[src/rtl/slicel_cfg_loader.sv]
`default_nettype none
// ============================================================================
// Module   : slicel_cfg_loader
// Brief    : Configuration sequencer for one slicel. Collects the slice
//            bitstream word by word into a shadow register, then holds the
//            slice config-enable high for a fixed window so the slice captures
//            LUT contents, inter-LUT mux select, use_cc and FF init values.
// Revision : 1.0 - initial release
// ============================================================================
module slicel_cfg_loader #(
    parameter int S_XX_BASE  = 4,
    parameter int NUM_LUTS   = 4,
    parameter int WORD_W     = 8,
    parameter int CEN_CYCLES = 2,
    localparam int CFG_SIZE  = 2 * (2 ** S_XX_BASE) + 1,
    localparam int MUX_LVLS  = $clog2(NUM_LUTS)
) (
    input  logic                         clk,
    input  logic                         rst_n,
    input  logic                         start,
    input  logic                         abort,
    input  logic [WORD_W-1:0]            in_data,
    input  logic                         in_valid,
    output logic                         in_ready,
    output logic [CFG_SIZE*NUM_LUTS-1:0] luts_config_out,
    output logic [MUX_LVLS-1:0]          inter_lut_mux_config_out,
    output logic                         config_use_cc_out,
    output logic [2*NUM_LUTS-1:0]        regs_config_out,
    output logic                         cen,
    output logic                         busy,
    output logic                         done,
    output logic                         aborted
);

    localparam int LUTS_W    = CFG_SIZE * NUM_LUTS;
    localparam int CFG_TOTAL = LUTS_W + MUX_LVLS + 1 + 2 * NUM_LUTS;
    localparam int NUM_WORDS = (CFG_TOTAL + WORD_W - 1) / WORD_W;
    localparam int CNT_W     = (NUM_WORDS > 1) ? $clog2(NUM_WORDS) : 1;
    localparam int CEN_W     = (CEN_CYCLES > 1) ? $clog2(CEN_CYCLES) : 1;

    localparam logic [CNT_W-1:0] c_last_word = CNT_W'(NUM_WORDS - 1);
    localparam logic [CEN_W-1:0] c_cen_last  = CEN_W'(CEN_CYCLES - 1);

    typedef enum logic [1:0] {
        S_IDLE   = 2'd0,
        S_LOAD   = 2'd1,
        S_COMMIT = 2'd2,
        S_DONE   = 2'd3
    } state_t;

    state_t                 r_state;
    state_t                 w_state_nxt;
    logic [CNT_W-1:0]       r_count;
    logic [CNT_W-1:0]       w_count_nxt;
    logic [CEN_W-1:0]       r_cen_cnt;
    logic [CEN_W-1:0]       w_cen_cnt_nxt;
    logic                   r_cen;
    logic                   w_cen_nxt;
    logic                   r_aborted;
    logic                   w_aborted_nxt;
    logic [CFG_TOTAL-1:0]   r_shadow;
    logic [CFG_TOTAL-1:0]   w_shadow_nxt;
    logic                   w_accept;

    // A word presented together with abort is dropped, never written.
    assign w_accept = (r_state == S_LOAD) && in_valid && !abort;

    // Each word owns a fixed slice of the shadow; the last word's slice is
    // truncated so its padding bits simply have nowhere to land.
    for (genvar k = 0; k < NUM_WORDS; k++) begin : g_word
        localparam int LO = k * WORD_W;
        localparam int NB = ((CFG_TOTAL - LO) < WORD_W) ? (CFG_TOTAL - LO) : WORD_W;
        assign w_shadow_nxt[LO +: NB] = (w_accept && (r_count == CNT_W'(k)))
                                        ? in_data[NB-1:0] : r_shadow[LO +: NB];
    end

    // Next-state, word counter and cen window control.
    always_comb begin
        w_state_nxt   = r_state;
        w_count_nxt   = r_count;
        w_cen_cnt_nxt = r_cen_cnt;
        w_cen_nxt     = 1'b0;
        w_aborted_nxt = 1'b0;
        case (r_state)
            S_IDLE: begin
                if (start && !abort) begin
                    w_state_nxt = S_LOAD;
                    w_count_nxt = '0;
                end
            end
            S_LOAD: begin
                if (abort) begin
                    w_state_nxt   = S_IDLE;
                    w_count_nxt   = '0;
                    w_aborted_nxt = 1'b1;
                end else if (w_accept) begin
                    if (r_count == c_last_word) begin
                        w_state_nxt   = S_COMMIT;
                        w_count_nxt   = '0;
                        w_cen_cnt_nxt = '0;
                        w_cen_nxt     = 1'b1;
                    end else begin
                        w_count_nxt = r_count + 1'b1;
                    end
                end
            end
            S_COMMIT: begin
                if (abort) begin
                    w_state_nxt   = S_IDLE;
                    w_cen_cnt_nxt = '0;
                    w_aborted_nxt = 1'b1;
                end else if (r_cen_cnt == c_cen_last) begin
                    w_state_nxt   = S_DONE;
                    w_cen_cnt_nxt = '0;
                end else begin
                    w_cen_cnt_nxt = r_cen_cnt + 1'b1;
                    w_cen_nxt     = 1'b1;
                end
            end
            S_DONE: begin
                w_state_nxt = S_IDLE;
            end
            default: begin
                w_state_nxt = S_IDLE;
            end
        endcase
    end

    // Control state register; cen is registered so it cannot glitch.
    always_ff @(posedge clk or negedge rst_n) begin
        if (!rst_n) begin
            r_state   <= S_IDLE;
            r_count   <= '0;
            r_cen_cnt <= '0;
            r_cen     <= 1'b0;
            r_aborted <= 1'b0;
        end else begin
            r_state   <= w_state_nxt;
            r_count   <= w_count_nxt;
            r_cen_cnt <= w_cen_cnt_nxt;
            r_cen     <= w_cen_nxt;
            r_aborted <= w_aborted_nxt;
        end
    end

    // Shadow register holding the assembled bitstream.
    always_ff @(posedge clk or negedge rst_n) begin
        if (!rst_n) begin
            r_shadow <= '0;
        end else begin
            r_shadow <= w_shadow_nxt;
        end
    end

    assign in_ready = (r_state == S_LOAD);
    assign busy     = (r_state != S_IDLE);
    assign done     = (r_state == S_DONE);
    assign cen      = r_cen;
    assign aborted  = r_aborted;

    assign luts_config_out          = r_shadow[LUTS_W-1:0];
    assign inter_lut_mux_config_out = r_shadow[LUTS_W +: MUX_LVLS];
    assign config_use_cc_out        = r_shadow[LUTS_W + MUX_LVLS];
    assign regs_config_out          = r_shadow[LUTS_W + MUX_LVLS + 1 +: 2*NUM_LUTS];

endmodule
`default_nettype wire

[config.mk]
export PLATFORM = asap7
export DESIGN_NAME = slicel_cfg_loader
export DESIGN_NICKNAME = d
export VERILOG_FILES = /design/src/rtl/slicel_cfg_loader.sv
export SDC_FILE = /design/constraint.sdc
export NUM_CORES = 1
export LEC_CHECK = 0
export ABC_CLOCK_PERIOD_IN_PS = 520
export BUFFER_PORTS_ARGS = -buffer_cell BUFx2_ASAP7_75t_R
export CORE_ASPECT_RATIO = 1.75
export CORE_MARGIN = 1
export CORE_UTILIZATION = 60
export CORNER = BC
export DETAILED_ROUTE_END_ITERATION = 12
export PLACE_DENSITY = 0.88
export SLEW_MARGIN = 20
export SYNTH_ARGS = -nofsm -noshare
export SYNTH_HDL_FRONTEND = slang
export SYNTH_SLANG_ARGS = --single-unit
export TNS_END_PERCENT = 5
[constraint.sdc]
# times in ps, capacitances in fF
create_clock -name clk -period 520 [get_ports clk]
set_input_delay 104 -clock clk [delete_from_list [all_inputs] [get_ports clk]]
set_output_delay 104 -clock clk [all_outputs]
set_load 1 [all_outputs]
Word-level counts from Yosys, hierarchy flattened

Cells that the tools add are included.

Bits in latches: 0
Output and inout bits: 148
Memory bits (writable): 0
Memories kept: 0
Word-level logic and storage cells: 109
Memory bits (read-only): 0
Register bits after elaboration: 153
Bits of input ports: 13

Eq/ne operators: 27
$lt $le $gt $ge: 0
Bitwise operators: 0
Div/mod/pow operators: 0
Reductions and logical operators: 31
Shifts and indexed selects: 0
Add/subtract/negate cells: 2
Multiplexer cells: 26
$mul: 0

Operators with widths:

| kind                  | count |
|---|---|
| $eq A5 B4 Y1 const B  | 8 |
| $logic_and A1 B1 Y1   | 21 |
| $eq A5 B3 Y1 const B  | 4 |
| $mux W5               | 4 |
| $mux W1               | 12 |
| $mux W2               | 6 |
| $eq A5 B2 Y1 const B  | 2 |
| $eq A5 B5 Y1 const B  | 2 |
| $pmux W5 S2           | 1 |
| $pmux W2 S4           | 1 |
| $reduce_and A4 Y1     | 2 |
| $ne A3 B2 Y1 const B  | 2 |
| $reduce_bool A2 Y1    | 3 |
| $add A5 B1 Y5 const B | 1 |
| $eq A5 B1 Y1 const B  | 1 |
| $logic_not A5 Y1      | 1 |
| $eq A2 B2 Y1 const B  | 2 |
| $ne A2 B1 Y1 const B  | 2 |
| $ne A2 B2 Y1 const B  | 2 |
| $pmux W1 S2           | 2 |
| $ne A3 B3 Y1 const B  | 1 |
| $reduce_and A3 Y1     | 1 |
| $eq A2 B1 Y1 const B  | 1 |
| $logic_not A2 Y1      | 1 |
| other kinds (3)       | 3 |

Longest topological paths before layout

Gate-level depths: netlist of the first run.

Word-level depth: 6
Mapped depth: 9
Mapped depth without buffers: 5

Worst setup path before layout of the first run

OpenSTA, ideal clock, no wires.

Kind: input to register
From: input port in_valid
To: register r_shadow[109]
Stages: 8
Path slack: 252.5 ps
Data required time: 505.3 ps
Data arrival time: 252.8 ps
Buffers on the path: 3
Library setup time: 14.7 ps
Path through: INVx1 OR5x1 BUFx6f OR4x1 BUFx6f BUFx12f NAND2x1 OA21x2

Longest elaborated chain between the ends: 3

Ends and longest elaborated chain:

| element                           | line | text |
|---|---|---|
| start, declared                   | 23   | `input logic in_valid,` |
| $logic_and A1 B1 Y1 (2 in series) | 66   | `assign w_accept = (r_state == S_LOAD) && in_valid && !abort;` |
| $logic_and A1 B1 Y1               | 73   | `assign w_shadow_nxt[LO +: NB] = (w_accept && (r_count == CNT_W'(k)))` |
| end signal, assigned              | 151  | `r_shadow <= w_shadow_nxt;` |
| end, declared                     | 61   | `logic [CFG_TOTAL-1:0] r_shadow;` |

Every way passes these cells.
A chain may end at the register's enable or synchronous reset.

Worst setup path after layout of the first run

From: register r_state[0]
To: output port in_ready

Longest elaborated chain between the ends: 1

Ends and longest elaborated chain:

| element                | line | text |
|---|---|---|
| start, declared        | 51   | `state_t r_state;` |
| start signal, assigned | 138  | `r_state <= w_state_nxt;` |
| $eq A2 B1 Y1           | 155  | `assign in_ready = (r_state == S_LOAD);` |
| end, declared          | 24   | `output logic in_ready,` |

Every way passes these cells.

==> results of run 1 <==
==> power breakdown <==
| group | leakage (uW) | internal [uW] | switching [uW] |
|---|---|---|---|
| Clock | 0.00467 | 234 | 186 |
| Combinational | 0.0467 | 122 | 108 |
| Sequential | 0.0193 | 463 | 47.0 |
==> registers in the layout, indices dropped and copies added (netlist names) <==
| name | flops |
|---|---|
| r_count | 5 |
| cen | 1 |
| aborted | 1 |
| r_shadow | 143 |
| r_cen_cnt | 1 |
| r_state | 2 |
==> worst register-to-register path, delay by kind of cell, from the launching register on <==
family	cells	stage delay, ps
AOI/OAI and AO/OA	1	18
buffers and inverters	1	13
DFF	1	69
and+or+nand+nor	3	156
==> cell usage after synthesis, drive strengths merged (4+ instances only) <==
| cell | number |
|---|---|
| OR3 | 12 |
| DFFASRHQN | 153 |
| NAND2 | 99 |
| AND4 | 8 |
| INV | 156 |
| AND3 | 4 |
| BUF | 54 |
| OR4 | 6 |
| OA21 | 94 |
| NOR2 | 58 |
| AO21 | 61 |
| AND5 | 4 |
==> cells by family (layout without fill, tap and decap cells) <==
logic type / count (synthesis) / after routing
buffers and inverters: 210 / 352
and+or+nand+nor: 196 / 196
AOI/OAI and AO/OA: 161 / 161
DFF: 153 / 153
other: 1 / 153
==> layout make-up <==
| class | instances | area, um2 | area share |
|---|---|---|---|
| repair buffers | 164 | 12.5 | 0.0986 |
| inverters | 156 | 6.87 | 0.0542 |
| flip-flops and latches | 153 | 58.0 | 0.457 |
| clock buffers | 21 | 4.13 | 0.0325 |
| tie cells | 153 | 6.69 | 0.0528 |
| multi-input cells | 357 | 33.5 | 0.264 |
| clock inverters | 11 | 1.43 | 0.0113 |
| well taps | 126 | 3.67 | 0.0290 |
==> layer usage <==
layer	track usage	share of wire	routed length, um
M7	0	0	0
M6	0	0	0
M5	0.0410	0.049	104
M4	0.0413	0.12	264
M3	0.240	0.52	1110
M2	0.242	0.31	650
==> per-stage QoR <==
stage,cell area [um2],total power [uW],hold slack [ps],util,worst slack [ps]
6_report,127,1160,32.2,0.754,225
5_1_grt,127,1190,29.3,0.754,220
4_1_cts,126,1160,48.4,0.750,226
3_5_place_dp,121,746,47.8,0.717,203
3_3_place_gp,121,743,47.2,0.717,205
2_1_floorplan,110,666,45.5,-,253
==> final timing paths <==
check / endpoint / slack, ps / depth (start not counted)
setup / recovery: in_ready / 225 / 3
hold / removal: r_shadow[138] / 32 / 1
setup reg to reg: r_shadow[108] / 250 / 5
hold reg to reg: r_shadow[24] / 48 / 2
max in group asynchronous: r_shadow[92] / 350 / 4
min in group clk: r_shadow[24] / 48 / 2
==> qor.txt, run 1 <==
Share of cells above drive strength 1 = 0.294
Largest area contributor in the netlist = DFFASRHQNx1
Clk Tree Root Cell = BUFx4
Clk buf depth = 2
Largest cells by area after synthesis = DFFASRHQNx1 (56%), OA21x2 (9.3%), NAND2x1 (8.4%)
# port buffers = 160
Pwr dens = 9140 nW/um2
DP HPWL = 1480 um
Slew Viols, Final = 0
Worst VDD drop = 4.63 mV
Commonest cells after routing, fill and taps aside = BUFx2 (159), INVx1 (154), DFFASRHQNx1 (153), TIEHIx1 (153), NAND2x1 (99)
Via density = 6.14
Min Tclk post-route = 295 ps
CTS tree = done
Leakage = 0.0707 uW
XOR/XNOR share of the synthesized area = 0
Fillers = 790
TritonRoute pass-1 iters = 5
Worst path max stage delay = 64 ps
Final std cells w/o fill = 1141
DRT iter0 DRCs = 175
Routed length per instance = 1.87 um
Post-CTS Resized = 0
Avg Cell Area, Syn = 0.143 um2
Worst Setup SP = r_state[0]
CP Cell Sequence = INVx2 > AND2x2 > BUFx2
Placed insts = 1107
Reg2Reg Launch Point = r_state[1]
Setup bufs post-CTS = 0
Hold Buf Count CTS = 0
Slowest cell on crit path = DFFASRHQNx1
Synth warn = 1
Aggregate global-route resource usage = 0.115
Status = finished clean
Clock slew at reported path FFs = 13 ps
CP startpoint kind = register
Rows = 63
Worst Skew = 4.27 ps
Seq/Total Area, Yosys = 0.562
Gpl congestion = 0.555
Worst EP required = 416 ps
Max-Cap Viols = 0
Io pins = 161
Vias = 7010
Slew margin rel. = 0.654
Hold Path Class = in -> async
First-pass GRT wire length = 3310 um
Grt ovf = 0
Starting Density = 0.614
Total wire length = 2130 um
Compound-Gate Fraction of Synth Area = 0.152
Largest family of logic cells by synthesized area = simple AND/OR/NAND/NOR gates
CP top delay family = flip-flops
Crit end category = output pin
Post-synthesis simple-gate area fraction = 0.173
DIE WIDTH = 11.9 um
Antenna diode count = 0
Top FF cell, synth = DFFASRHQNx1
Post-synthesis cell type count = 27
Cells after synthesis = 721
Fmax = 3390 MHz
Setup TNS = 0 ps
Setup-failing EPs final = 0
Clock Sink Count = 153
Final number of hold-violating endpoints = 0
DRC viols = 0
Die area = 230 um2
Die height = 19.3 um
Worst-Margin Slew = 111 ps
Crit Path Max Fanout = 8
Core footprint = 168 um2
CTS HTree Levels = 4
Area delta synth->final = 22.9%
Worst-skew pair later-pin latency = 63 ps
Top-area cell type share of the netlist area = 0.562
Synthesized area = 103 um2
Most common cell after layout, fill and taps aside = BUFx2
Buf/Inv on CP = 2
RSZ-0062 raised after global routing = no
CTS Buf Count = 17
FF+latch count, synth = 153
Vias in the first global route = 6464
Post-synthesis adder-cell area fraction = 0
Final Cycle Share = 0.567
CP Class = reg -> out
Final ANT Viol Nets = 0
Arrival time worst endpoint = 191 ps
Largest net degree at the start of global routing = 96
Fin nets = 1015
Asr flop ratio synth = 1.00
Note: power is estimated with default switching activity, not from simulation.
==> run 2: changes to the inputs <==
- ABC_AREA: not set -> 1
- ABC_CLOCK_PERIOD_IN_PS: 520 -> 308
- CORE_UTILIZATION: 60 -> 58
- PLACE_DENSITY: 0.88 -> 0.83
- clock period: 520 -> 308 ps (I/O delays scaled with it)
==> run 2 against run 1 <==
Effect of this change:
- register-to-register slack worse by 190 ps
- final cell count rose by 17%
- sequential share of layout area decreased by 8.4 points
- critical path type is now reg -> reg
- highest routed layer unchanged
==> qor.txt, run 2 <==
Clk Tree Root Cell = BUFx4
Worst Setup SP = r_count[0]
Largest net degree at the start of global routing = 49 (-49%)
Top FF cell, synth = DFFASRHQNx1
Leakage = 0.0756 uW (+6.9%)
DP HPWL = 2020 um (+37%)
Post-CTS Resized = 0 (unchanged)
Crit Path Max Fanout = 24 (+16)
Grt ovf = 0 (unchanged)
Post-synthesis cell type count = 30 (+11%)
Share of cells above drive strength 1 = 0.206 (-0.0877)
Die area = 298 um2 (+29%)
Cell with the most instances after synthesis = INVx1
Clock Sink Count = 153 (unchanged)
Largest area contributor in the netlist = DFFASRHQNx1
Largest cells by area after synthesis = DFFASRHQNx1 (43%), NAND3x1 (11%), OAI21x1 (9.6%)
Hold Path Class = in -> async
Clock slew at reported path FFs = 13 ps (about the same)
Pwr dens = 12700 nW/um2 (+39%)
First-pass GRT wire length = 4430 um (+34%)
Total wire length = 2840 um (+33%)
Io pins = 161 (unchanged)
Setup bufs post-CTS = 0 (unchanged)
Clk buf depth = 2 (unchanged)
DRT iter0 DRCs = 145 (-17%)
FF+latch count, synth = 153 (unchanged)
Via density = 6.50 (+5.8%)
Routed length per instance = 2.12 um (+14%)
Area delta synth->final = 15.9%
Starting Density = 0.586 (-0.0279)
Worst-skew pair later-pin latency = 65 ps (+2 ps)
CP Class = reg -> reg
Setup TNS = 0 ps (unchanged)
Fin nets = 1190 (+17%)
CTS tree = done
CP startpoint kind = register
Synthesized area = 134 um2 (+30%)
Setup-failing EPs final = 0 (unchanged)
Die height = 22.1 um (+14%)
Vias in the first global route = 8421 (+30%)
Max reg flops = 143 (unchanged)
Worst Skew = 5.14 ps (+0.863 ps)
Arrival time worst endpoint = 294 ps (+104 ps)
Final Cycle Share = 0.801
Slew Viols, Final = 0 (unchanged)
Top-area cell type share of the netlist area = 0.433 (-0.129)
Rows = 74 (+17%)
CTS HTree Levels = 4 (unchanged)
Largest reg by FF count = r_shadow
Gpl congestion = 0.551 (-0.59%)
Slew margin rel. = 0.547 (-0.107)
RSZ-0062 raised after global routing = no
Hold Buf Count CTS = 0 (unchanged)
CTS Buf Count = 17 (unchanged)
Min Tclk post-route = 247 ps
Avg Cell Area, Syn = 0.150 um2 (+4.9%)
Worst-Margin Slew = 145 ps (+34.2 ps)
Core footprint = 229 um2 (+36%)
Crit end category = register
Commonest cells in the netlist = INVx1 (170), DFFASRHQNx1 (153), NAND2x1 (122), OAI21x1 (110), NAND3x1 (89)
Multi-input logic area = 59.0 um2 (+76%)
Reg2Reg Launch Point = r_count[0]
Status = finished clean
Asr flop ratio synth = 1.00 (unchanged)
DIE WIDTH = 13.5 um (+13%)
# port buffers = 160 (unchanged)
Synth warn = 1 (unchanged)
Seq/Total Area, Yosys = 0.433 (-0.129)
TritonRoute pass-1 iters = 4 (-1)
Cells after synthesis = 893 (+24%)
Aggregate global-route resource usage = 0.121 (+0.00589)
Fmax = 4050 MHz
Worst VDD drop = 5.22 mV (+13%)
Fillers = 1174 (+49%)
DRC viols = 0 (unchanged)
Top flop regs = r_shadow (143), r_count (5), r_state (2)
Most common cell after layout, fill and taps aside = INVx1
FF-to-FF setup slack = 61 ps (-189 ps)
Max-Cap Viols = 0 (unchanged)
Commonest cells after routing, fill and taps aside = INVx1 (170), BUFx2 (159), DFFASRHQNx1 (153), TIEHIx1 (153), NAND2x1 (122)
Worst EP required = 356 ps (-60 ps)
Final number of hold-violating endpoints = 0 (unchanged)
Final ANT Viol Nets = 0 (unchanged)
Vias = 8696 (+24%)
Overall Power = 1980 uW (+71%)
Sequential cell area = 58.0 um2 (unchanged)
Antenna diode count = 0 (unchanged)
## run 2: changes by cell type in the layout (fill, tap and decap cells not counted), sizes merged, moves of 18 or more
cell,delta
OAI21,+108
OA21,-94
NAND3,+90
AO21,-51
NOR3,+45
AOI21,+40
NAND2,+27
INV,+25
BUF,+18
## run 2: final timing paths
| kind | end | cells after the start |
|---|---|---|
| max in group asynchronous | r_shadow[99] | 2 |
| min in group clk | aborted | 2 |
| worst max register to register | r_shadow[28] | 6 |
| worst min register to register | r_shadow[14] | 3 |
| worst max-delay path | r_shadow[28] | 6 |
| worst min-delay path | aborted | 1 |
## run 2: cells by family (layout without fill, tap and decap cells)
group / count (synthesis) / count (layout) / share of synthesized area
other: 1 / 153 / 0.000326
xor gates and xnor gates: 3 / 3 / 0.00359
AOI/OAI and AO/OA: 164 / 164 / 0.142
buffers and inverters: 248 / 393 / 0.127
and+or+nand+nor: 324 / 324 / 0.295
DFF: 153 / 153 / 0.433
## run 2: stage by stage
stage	cells	instance area, um2	utilization	hold WS [ps]	setup WS [ps]
final	1338	155	0.679	7.41	61.4
after global routing	1338	155	0.679	5.91	53.7
after CTS	1338	155	0.679	7.93	62.3
after detailed placement	1306	150	0.657	45.2	67.2
after global placement	1306	150	0.657	44.8	71.2
after floorplan	1045	141	-	44.7	104
## run 2: area by class of cell
cell class / instances / share of cell area
tie: 153 / 0.0431
sequential: 153 / 0.373
multi-input combinational: 491 / 0.380
timing repair buffer: 183 / 0.0915
clock buffer: 20 / 0.0258
inverter: 178 / 0.0516
clock inverter: 12 / 0.00685
tap: 148 / 0.0278
## run 2: critical path, stage by stage (launching register included)
cell,delay (ps)
DFFASRHQNx1,72
NOR2x2,27
NAND2x1,23
INVx1,19
NAND3x2,52
OAI21x1,16
NAND2x1,14
## run 2: metal layers
layer / wire length [um] / GRT usage / up-vias
M5: 102 / 0.0397 / 0
M4: 266 / 0.0324 / 96
M2: 871 / 0.236 / 4935
M7: 0 / 0 / -
M1: - / - / 3153
M6: 0 / 0 / 0
M3: 1600 / 0.277 / 512
## run 2: where the power goes
part / switching (uW) / internal (uW) / total, uW
clock network: 320 / 388 / 708
registers: 56.6 / 604 / 661
logic: 402 / 207 / 610
